File: src/rtl/mcpu_pkg.sv
// Shared definitions for the multi-cycle CPU core: opcodes, R-type functs,
// FSM state encoding and ALU operation encoding.
package mcpu_pkg;

    localparam logic [3:0] OP_RTYPE = 4'd0;
    localparam logic [3:0] OP_ADDI  = 4'd1;
    localparam logic [3:0] OP_LW    = 4'd2;
    localparam logic [3:0] OP_SW    = 4'd3;
    localparam logic [3:0] OP_BEQ   = 4'd4;
    localparam logic [3:0] OP_J     = 4'd5;
    localparam logic [3:0] OP_HALT  = 4'd15;

    localparam logic [3:0] FN_ADD = 4'd0;
    localparam logic [3:0] FN_SUB = 4'd1;
    localparam logic [3:0] FN_AND = 4'd2;
    localparam logic [3:0] FN_OR  = 4'd3;
    localparam logic [3:0] FN_SLT = 4'd4;

    typedef enum logic [2:0] {
        S_FETCH, S_DECODE, S_EXEC, S_MEM, S_WB, S_HALT
    } state_t;

    typedef enum logic [2:0] {
        ALU_ADD, ALU_SUB, ALU_AND, ALU_OR, ALU_SLT, ALU_ZERO
    } alu_op_t;

    // Unknown functs map to ALU_ZERO so the write-back still happens with 0.
    function automatic alu_op_t funct_alu_op(input logic [3:0] funct);
        case (funct)
            FN_ADD:  return ALU_ADD;
            FN_SUB:  return ALU_SUB;
            FN_AND:  return ALU_AND;
            FN_OR:   return ALU_OR;
            FN_SLT:  return ALU_SLT;
            default: return ALU_ZERO;
        endcase
    endfunction

    function automatic logic op_is_legal(input logic [3:0] op);
        return (op <= OP_J) || (op == OP_HALT);
    endfunction

endpackage

File: src/rtl/mcpu_mem_if.sv
// Unified instruction/data memory port with a req/ack handshake.
interface mcpu_mem_if #(
    parameter int DATA_W = 24,
    parameter int ADDR_W = 16
);
    logic              mem_req;
    logic              mem_we;
    logic [ADDR_W-1:0] mem_addr;
    logic [DATA_W-1:0] mem_wdata;
    logic [DATA_W-1:0] mem_rdata;
    logic              mem_ack;

    modport master (
        output mem_req, mem_we, mem_addr, mem_wdata,
        input  mem_rdata, mem_ack
    );

    modport slave (
        input  mem_req, mem_we, mem_addr, mem_wdata,
        output mem_rdata, mem_ack
    );
endinterface

File: src/rtl/mcpu_regfile.sv
// Register file: two async read ports, one sync write port, R0 hardwired to 0.
module mcpu_regfile #(
    parameter int DATA_W = 24,
    parameter int REGA_W = 2
) (
    input  logic              clk,
    input  logic              rst,
    input  logic [REGA_W-1:0] ra1,
    input  logic [REGA_W-1:0] ra2,
    output logic [DATA_W-1:0] rd1,
    output logic [DATA_W-1:0] rd2,
    input  logic              we,
    input  logic [REGA_W-1:0] wa,
    input  logic [DATA_W-1:0] wd
);
    localparam int NREGS = 2 ** REGA_W;

    logic [DATA_W-1:0] regs [NREGS];

    always_ff @(posedge clk or posedge rst) begin
        if (rst) begin
            for (int i = 0; i < NREGS; i++) regs[i] <= '0;
        end else if (we && (wa != '0)) begin
            regs[wa] <= wd;
        end
    end

    assign rd1 = (ra1 == '0) ? '0 : regs[ra1];
    assign rd2 = (ra2 == '0) ? '0 : regs[ra2];
endmodule

File: src/rtl/multicycle_cpu_core.sv
// Multi-cycle CPU core: FSM-sequenced datapath sharing one req/ack memory port.
// Define MCPU_TRAP_EN to halt with trap=1 on illegal opcodes (else they are NOPs).
module multicycle_cpu_core
    import mcpu_pkg::*;
#(
    parameter int                DATA_W   = 24,
    parameter int                REGA_W   = 2,
    parameter int                ADDR_W   = 16,
    parameter logic [ADDR_W-1:0] RESET_PC = '0
) (
    input  logic              clk,
    input  logic              rst,
    mcpu_mem_if.master        mem,
    output logic              halted,
    output logic              trap,
    output logic [ADDR_W-1:0] pc_dbg
);
    localparam int RS_LSB = DATA_W - 4 - REGA_W;
    localparam int RT_LSB = RS_LSB - REGA_W;
    localparam int RD_LSB = RT_LSB - REGA_W;

    state_t                   state, state_n;
    logic [ADDR_W-1:0]        pc;
    logic [DATA_W-1:0]        ir;
    logic signed [DATA_W-1:0] a_q, b_q, aluout, mdr;

    logic [3:0]               op, funct;
    logic [REGA_W-1:0]        rs, rt, rd;
    logic signed [DATA_W-1:0] imm_sext;

    assign op       = ir[DATA_W-1 -: 4];
    assign rs       = ir[RS_LSB +: REGA_W];
    assign rt       = ir[RT_LSB +: REGA_W];
    assign rd       = ir[RD_LSB +: REGA_W];
    assign funct    = ir[3:0];
    assign imm_sext = {{(DATA_W-16){ir[15]}}, ir[15:0]};

    function automatic logic signed [DATA_W-1:0] alu_fn(
        input alu_op_t f, input logic signed [DATA_W-1:0] x, input logic signed [DATA_W-1:0] y);
        case (f)
            ALU_ADD: return x + y;
            ALU_SUB: return x - y;
            ALU_AND: return x & y;
            ALU_OR:  return x | y;
            ALU_SLT: return {{(DATA_W-1){1'b0}}, (x < y)};
            default: return '0;
        endcase
    endfunction

    // Register file
    logic [DATA_W-1:0] rf_rd1, rf_rd2, rf_wd;
    logic [REGA_W-1:0] rf_wa;
    logic              rf_we;

    mcpu_regfile #(.DATA_W(DATA_W), .REGA_W(REGA_W)) u_rf (
        .clk (clk),   .rst (rst),
        .ra1 (rs),    .ra2 (rt),
        .rd1 (rf_rd1), .rd2 (rf_rd2),
        .we  (rf_we), .wa  (rf_wa), .wd (rf_wd)
    );

    assign rf_we = (state == S_WB);
    assign rf_wa = (op == OP_RTYPE) ? rd : rt;
    assign rf_wd = (op == OP_LW) ? mdr : aluout;

    // ALU: R-type uses B and funct, everything else is A + sext(imm)
    alu_op_t                  alu_op;
    logic signed [DATA_W-1:0] alu_b, alu_y;

    always_comb begin
        alu_op = ALU_ADD;
        alu_b  = imm_sext;
        if (op == OP_RTYPE) begin
            alu_op = funct_alu_op(funct);
            alu_b  = b_q;
        end
        alu_y = alu_fn(alu_op, a_q, alu_b);
    end

    // Next-state logic
    always_comb begin
        state_n = state;
        case (state)
            S_FETCH:  if (mem.mem_ack) state_n = S_DECODE;
            S_DECODE: begin
                if (op == OP_HALT) begin
                    state_n = S_HALT;
                end else if (!op_is_legal(op)) begin
`ifdef MCPU_TRAP_EN
                    state_n = S_HALT;
`else
                    state_n = S_FETCH;
`endif
                end else begin
                    state_n = S_EXEC;
                end
            end
            S_EXEC: begin
                case (op)
                    OP_LW, OP_SW:      state_n = S_MEM;
                    OP_RTYPE, OP_ADDI: state_n = S_WB;
                    default:           state_n = S_FETCH;
                endcase
            end
            S_MEM:    if (mem.mem_ack) state_n = (op == OP_LW) ? S_WB : S_FETCH;
            S_WB:     state_n = S_FETCH;
            default:  state_n = S_HALT;
        endcase
    end

    // Control state: FSM, PC, IR
    always_ff @(posedge clk or posedge rst) begin
        if (rst) begin
            state <= S_FETCH;
            pc    <= RESET_PC;
            ir    <= '0;
        end else begin
            state <= state_n;
            if (state == S_FETCH && mem.mem_ack) begin
                ir <= mem.mem_rdata;
                pc <= pc + ADDR_W'(1);
            end else if (state == S_EXEC) begin
                if (op == OP_BEQ && a_q == b_q) pc <= pc + imm_sext[ADDR_W-1:0];
                else if (op == OP_J)            pc <= ir[ADDR_W-1:0];
            end
        end
    end

    // Datapath latches: only consumed in the states that follow their load
    always_ff @(posedge clk) begin
        case (state)
            S_DECODE: begin
                a_q <= rf_rd1;
                b_q <= rf_rd2;
            end
            S_EXEC:   aluout <= alu_y;
            S_MEM:    if (mem.mem_ack && op == OP_LW) mdr <= mem.mem_rdata;
            default:  ;
        endcase
    end

`ifdef MCPU_TRAP_EN
    logic trap_q;
    always_ff @(posedge clk or posedge rst) begin
        if (rst)                                         trap_q <= 1'b0;
        else if (state == S_DECODE && !op_is_legal(op)) trap_q <= 1'b1;
    end
    assign trap = trap_q;
`else
    assign trap = 1'b0;
`endif

    // Memory port is decoded from state so it is stable for the whole request
    logic store_cyc;
    assign store_cyc     = !rst && (state == S_MEM) && (op == OP_SW);
    assign mem.mem_req   = !rst && (state == S_FETCH || state == S_MEM);
    assign mem.mem_we    = store_cyc;
    assign mem.mem_wdata = store_cyc ? b_q : '0;
    assign mem.mem_addr  = rst ? '0 : (state == S_FETCH) ? pc : aluout[ADDR_W-1:0];

    assign halted = (state == S_HALT);
    assign pc_dbg = pc;
endmodule
File: src/flat_wrapper.sv
// flat-port wrapper written by rule: the top's interface ports become plain ports
module multicycle_cpu_core_flat import mcpu_pkg::*;
#(
    parameter int                DATA_W   = 24,
    parameter int                REGA_W   = 2,
    parameter int                ADDR_W   = 16,
    parameter logic [ADDR_W-1:0] RESET_PC = '0
)
  (clk, rst, halted, trap, pc_dbg, mem_mem_req, mem_mem_we, mem_mem_addr, mem_mem_wdata, mem_mem_rdata, mem_mem_ack);
  mcpu_mem_if #(.DATA_W(DATA_W), .ADDR_W(ADDR_W)) mem_i ();
  input  logic clk;
  input  logic rst;
  output logic halted;
  output logic trap;
  output logic [ADDR_W-1:0] pc_dbg;
  output wire logic [$bits(mem_i.mem_req)-1:0] mem_mem_req;
  output wire logic [$bits(mem_i.mem_we)-1:0] mem_mem_we;
  output wire logic [$bits(mem_i.mem_addr)-1:0] mem_mem_addr;
  output wire logic [$bits(mem_i.mem_wdata)-1:0] mem_mem_wdata;
  input wire logic [$bits(mem_i.mem_rdata)-1:0] mem_mem_rdata;
  input wire logic [$bits(mem_i.mem_ack)-1:0] mem_mem_ack;
  assign mem_mem_req = mem_i.mem_req;
  assign mem_mem_we = mem_i.mem_we;
  assign mem_mem_addr = mem_i.mem_addr;
  assign mem_mem_wdata = mem_i.mem_wdata;
  assign mem_i.mem_rdata = mem_mem_rdata;
  assign mem_i.mem_ack = mem_mem_ack;
  multicycle_cpu_core #(.DATA_W(DATA_W), .REGA_W(REGA_W), .ADDR_W(ADDR_W), .RESET_PC(RESET_PC)) u_core (.clk(clk), .rst(rst), .mem(mem_i), .halted(halted), .trap(trap), .pc_dbg(pc_dbg));
endmodule
File: config.mk
export PLATFORM = ihp-sg13g2
export DESIGN_NAME = multicycle_cpu_core_flat
export DESIGN_NICKNAME = d
export VERILOG_FILES = /design/src/rtl/mcpu_pkg.sv /design/src/rtl/mcpu_mem_if.sv /design/src/rtl/mcpu_regfile.sv /design/src/rtl/multicycle_cpu_core.sv /design/src/flat_wrapper.sv
export SDC_FILE = /design/constraint.sdc
export NUM_CORES = 1
export LEC_CHECK = 0
export ABC_CLOCK_PERIOD_IN_PS = 6650
export BUFFER_PORTS_ARGS = -buffer_cell sg13g2_buf_2
export CAP_MARGIN = 15
export CORE_MARGIN = 20
export CORE_UTILIZATION = 35
export CTS_BUF_LIST = sg13g2_buf_2 sg13g2_buf_4 sg13g2_buf_8
export DETAILED_ROUTE_END_ITERATION = 8
export GPL_TIMING_DRIVEN = 0
export PLACE_DENSITY = 0.49
export SYNTH_ARGS = -nofsm -noshare
export SYNTH_HDL_FRONTEND = slang
export SYNTH_HIERARCHICAL = 1
export SYNTH_SLANG_ARGS = --single-unit
export TNS_END_PERCENT = 100
File: constraint.sdc
create_clock -name clk -period 6.65 [get_ports clk]
set_input_delay 0.3325 -clock clk [delete_from_list [all_inputs] [get_ports clk]]
set_output_delay 0.3325 -clock clk [all_outputs]
set_load 0.005 [all_outputs]
==> results.json <==
{
  "status": "finished, final reports clean",
  "synthCells": 1799,
  "fmax_mhz": 240,
  "wl_metal4_mm": 3.85,
  "path_class": "flip-flop to flip-flop",
  "gp_congestion": 0.487,
  "finalNonFillerCells": 2142,
  "place_area_sq_mm": 0.0303,
  "synth-compound-area-share_pct": 16.0,
  "cts_resized": 0,
  "ys_types": 44,
  "tap_cells": 0,
  "post-route-drc-count": 0,
  "place.port_buffers": 84,
  "root_buffer": "buf_8",
  "muxShareOfSynthArea_pct": 16.7,
  "rsz0062_at_grt": "false",
  "whs_ns": 0.210,
  "cts_tree": "built",
  "finalNetCount": 2166,
  "holdBufCountCts": 0,
  "globalRouteTotalUtil_pct": 10.4,
  "synth_comb_area_leader": "multiplexers",
  "vias": 14200,
  "floorplan.initialDensity_pct": 35.9,
  "period_share_pct": 62.7,
  "fp.coreArea_sq_mm": 0.0777,
  "synthSimpleGateAreaFrac_pct": 15.6,
  "final_layout_size_suffix_gt1_share_pct": 10.1,
  "syn_avg_cell_area_sq_um": 15.5,
  "post-cts-setup-buffers": 0,
  "grt_remaining_overflow": 0,
  "fp.dieH_um": 322,
  "layout_common_cells": "247 x mux2_1, 245 x buf_1, 211 x dfrbpq_1",
  "area_growth_pct": 11.4,
  "worst_clock_skew_ns": 0.0141,
  "insertedDiodeCount": 0,
  "grt_pass1_wl_mm": 118,
  "avgViaCountPerCell": 6.64,
  "setup_viol": 0,
  "worst_ep_required_time_ns": 6.80,
  "hpwl_mm": 68.9,
  "cap_violations": 0,
  "crit_path_max_fanout": 8,
  "cts_made_buffers": 32,
  "finalMaxSlewViolations": 0,
  "route.metal3.wl_mm": 40.8,
  "synth-xor-area-share_pct": 4.94,
  "drv_fanout": 0,
  "ir_worst_vdd_v": 0.00147,
  "dp_worst_setup_slack_ns": 2.50,
  "wl_metal2_mm": 38.9,
  "layout_min_cycle_time_ns": 4.17,
  "antenna_found_initial": 0,
  "grt_pass1_vias": 14200,
  "htreeDepth": 2,
  "ys_warn_count": 5,
  "clkSlewWorstSetupHoldPaths_ns": 0.04,
  "die-area_sq_mm": 0.104,
  "insertion_delay_ns": 0.30,
  "finalSetupTns_ns": 0,
  "seq_area_frac_synth_pct": 37.1,
  "ant_nets": 0,
  "setup.worst_path.end_class": "flip-flop",
  "relSlewSlack_pct": 70.0,
  "dp.cells": 2105,
  "worst_pin_slew_ns": 0.753,
  "drt-wirelength-per-cell_um": 39.0,
  "startpoint_type": "flip-flop",
  "p_leak_nw": 3060,
  "clkSinkCount": 211,
  "p_per_area_mw_per_mm2": 78.9,
  "netlist_area_sq_mm": 0.0279,
  "hold_path.class": "input pin to flip-flop",
  "drtIter0Drc": 1040,
  "routed.top_layer": "Metal5",
  "die_w_um": 322,
  "setup_ws_ns": 2.48,
  "postRouteWirelength_mm": 83.5,
  "final_common_cell": "mux2_1",
  "ys_ff_latch": 211,
  "final_area_sq_mm": 0.0311,
  "clockBufferDepth": 3,
  "top_level_ports": 87,
  "grt_start_max_net_pins": 9,
  "hold_viol_final": 0,
  "firstDrtPassIters": 4,
  "fillCellCount": 4926,
  "rows": 73,
  "worstPathArrival_ns": 4.33
}
critical path, cell delays in order (launching register included):
cell      delay, ns
dfrbpq_1       0.20
buf_16         0.09
nor4_2         0.29
buf_8          0.16
buf_1          0.25
buf_8          0.16
buf_1          0.29
buf_8          0.16
buf_1          0.25
mux2_2         0.27
xnor2_1        0.15
inv_1          0.07
nor4_1         0.18
o21ai_1        0.20
o21ai_1        0.25
a22oi_1        0.17
nor4_1         0.18
o21ai_1        0.17
nand2_1        0.10
xor2_1         0.12
nor2_1         0.05
a221oi_1       0.17
o21ai_1        0.10
routing by layer:
metal	track usage [%]	vias up
Metal5	0	-
Metal4	0.733	2
Metal3	18.3	461
Metal2	22.9	6729
Metal1	-	7023
synthesized netlist by cell type (all sizes together):
| cell type | count | area share, % |
|---|---|---|
| nor4 | 33 | 1.4 |
| nand3 | 28 | 0.91 |
| dfrbpq | 211 | 37 |
| nand3b | 6 | 0.27 |
| nand2 | 154 | 4.0 |
| a21oi | 112 | 3.8 |
| buf | 184 | 7.5 |
| nand4 | 17 | 0.66 |
| nor2b | 15 | 0.51 |
| nor3 | 36 | 1.2 |
| xnor2 | 69 | 3.6 |
| o21ai | 176 | 5.7 |
| inv | 111 | 2.2 |
| a22oi | 78 | 3.0 |
| tiehi | 1 | 0.026 |
| mux2 | 256 | 17 |
| nand2b | 17 | 0.55 |
| tielo | 1 | 0.026 |
| nor2 | 118 | 3.1 |
| and3 | 8 | 0.36 |
| xor2 | 26 | 1.4 |
| and4 | 2 | 0.11 |
| or2 | 19 | 0.62 |
| or3 | 6 | 0.29 |
| a21o | 29 | 1.3 |
| or4 | 4 | 0.21 |
| a221oi | 40 | 2.1 |
| and2 | 42 | 1.4 |
per-stage QoR:
step,total power [mW],utilization [%]
floorplan,1.73,-
global placement,1.74,37.7
detailed placement,1.74,38.9
CTS,2.45,40.0
global route,2.50,40.0
finish,2.45,40.0
flip-flops by register name (all words and copies together), names as in the netlist:
name              count
u_core/aluout        24
u_core/pc_dbg        16
u_core/mdr           24
u_core/state          3
u_core/b_q           24
u_core/ir            24
u_core/u_rf/regs     72
u_core/a_q           24
power by group:
part	total, mW	switching (mW)	internal (mW)
Combinational	0.0317	0.0253	0.00612
Clock	0.726	0.355	0.368
Sequential	1.69	0	1.69
Total	2.45	0.380	2.07
cell families (layout without fill, tap and decap cells):
family	count (synthesis)	count (layout)
xor gates and xnor gates	95	95
muxes	256	256
other	2	97
buffers and inverters	295	543
DFF	211	211
and+or+nand+nor	505	505
AOI/OAI and AO/OA	435	435
path summary, 6_finish.rpt:
| kind | startpoint | end | slack [ns] | cells after the start |
|---|---|---|---|---|
| min reg2reg | u_core/mdr[15]$_DFFE_PP_ | u_core/mdr[15]$_DFFE_PP_ | 0.32 | 1 |
| min in group asynchronous | rst | u_core/u_rf/regs[66]$_DFFE_PP0P_ | 0.67 | 4 |
| max | u_core/ir[23]$_DFFE_PP0P_ | u_core/aluout[21]$_SDFFCE_PN0P_ | 2.48 | 22 |
| max in group asynchronous | rst | u_core/ir[1]$_DFFE_PP0P_ | 4.59 | 9 |
| min | mem_mem_rdata[9] | u_core/ir[9]$_DFFE_PP0P_ | 0.21 | 3 |
| max reg2reg | u_core/ir[23]$_DFFE_PP0P_ | u_core/aluout[21]$_SDFFCE_PN0P_ | 2.48 | 22 |
area by class of cell:
| cell class | count | area (sq um) | area share, % |
|---|---|---|---|
| multi-input cells | 1291 | 14900 | 47.8 |
| flip-flops and latches | 211 | 10300 | 33.3 |
| plain buffers | 184 | 2080 | 6.70 |
| repair buffers | 211 | 1680 | 5.42 |
| clock buffers | 33 | 778 | 2.51 |
| tie cells | 97 | 704 | 2.27 |
| inverters | 111 | 606 | 1.95 |
| clock inverters | 4 | 23.6 | 0.0759 |
(Power assumes the default switching activity.)
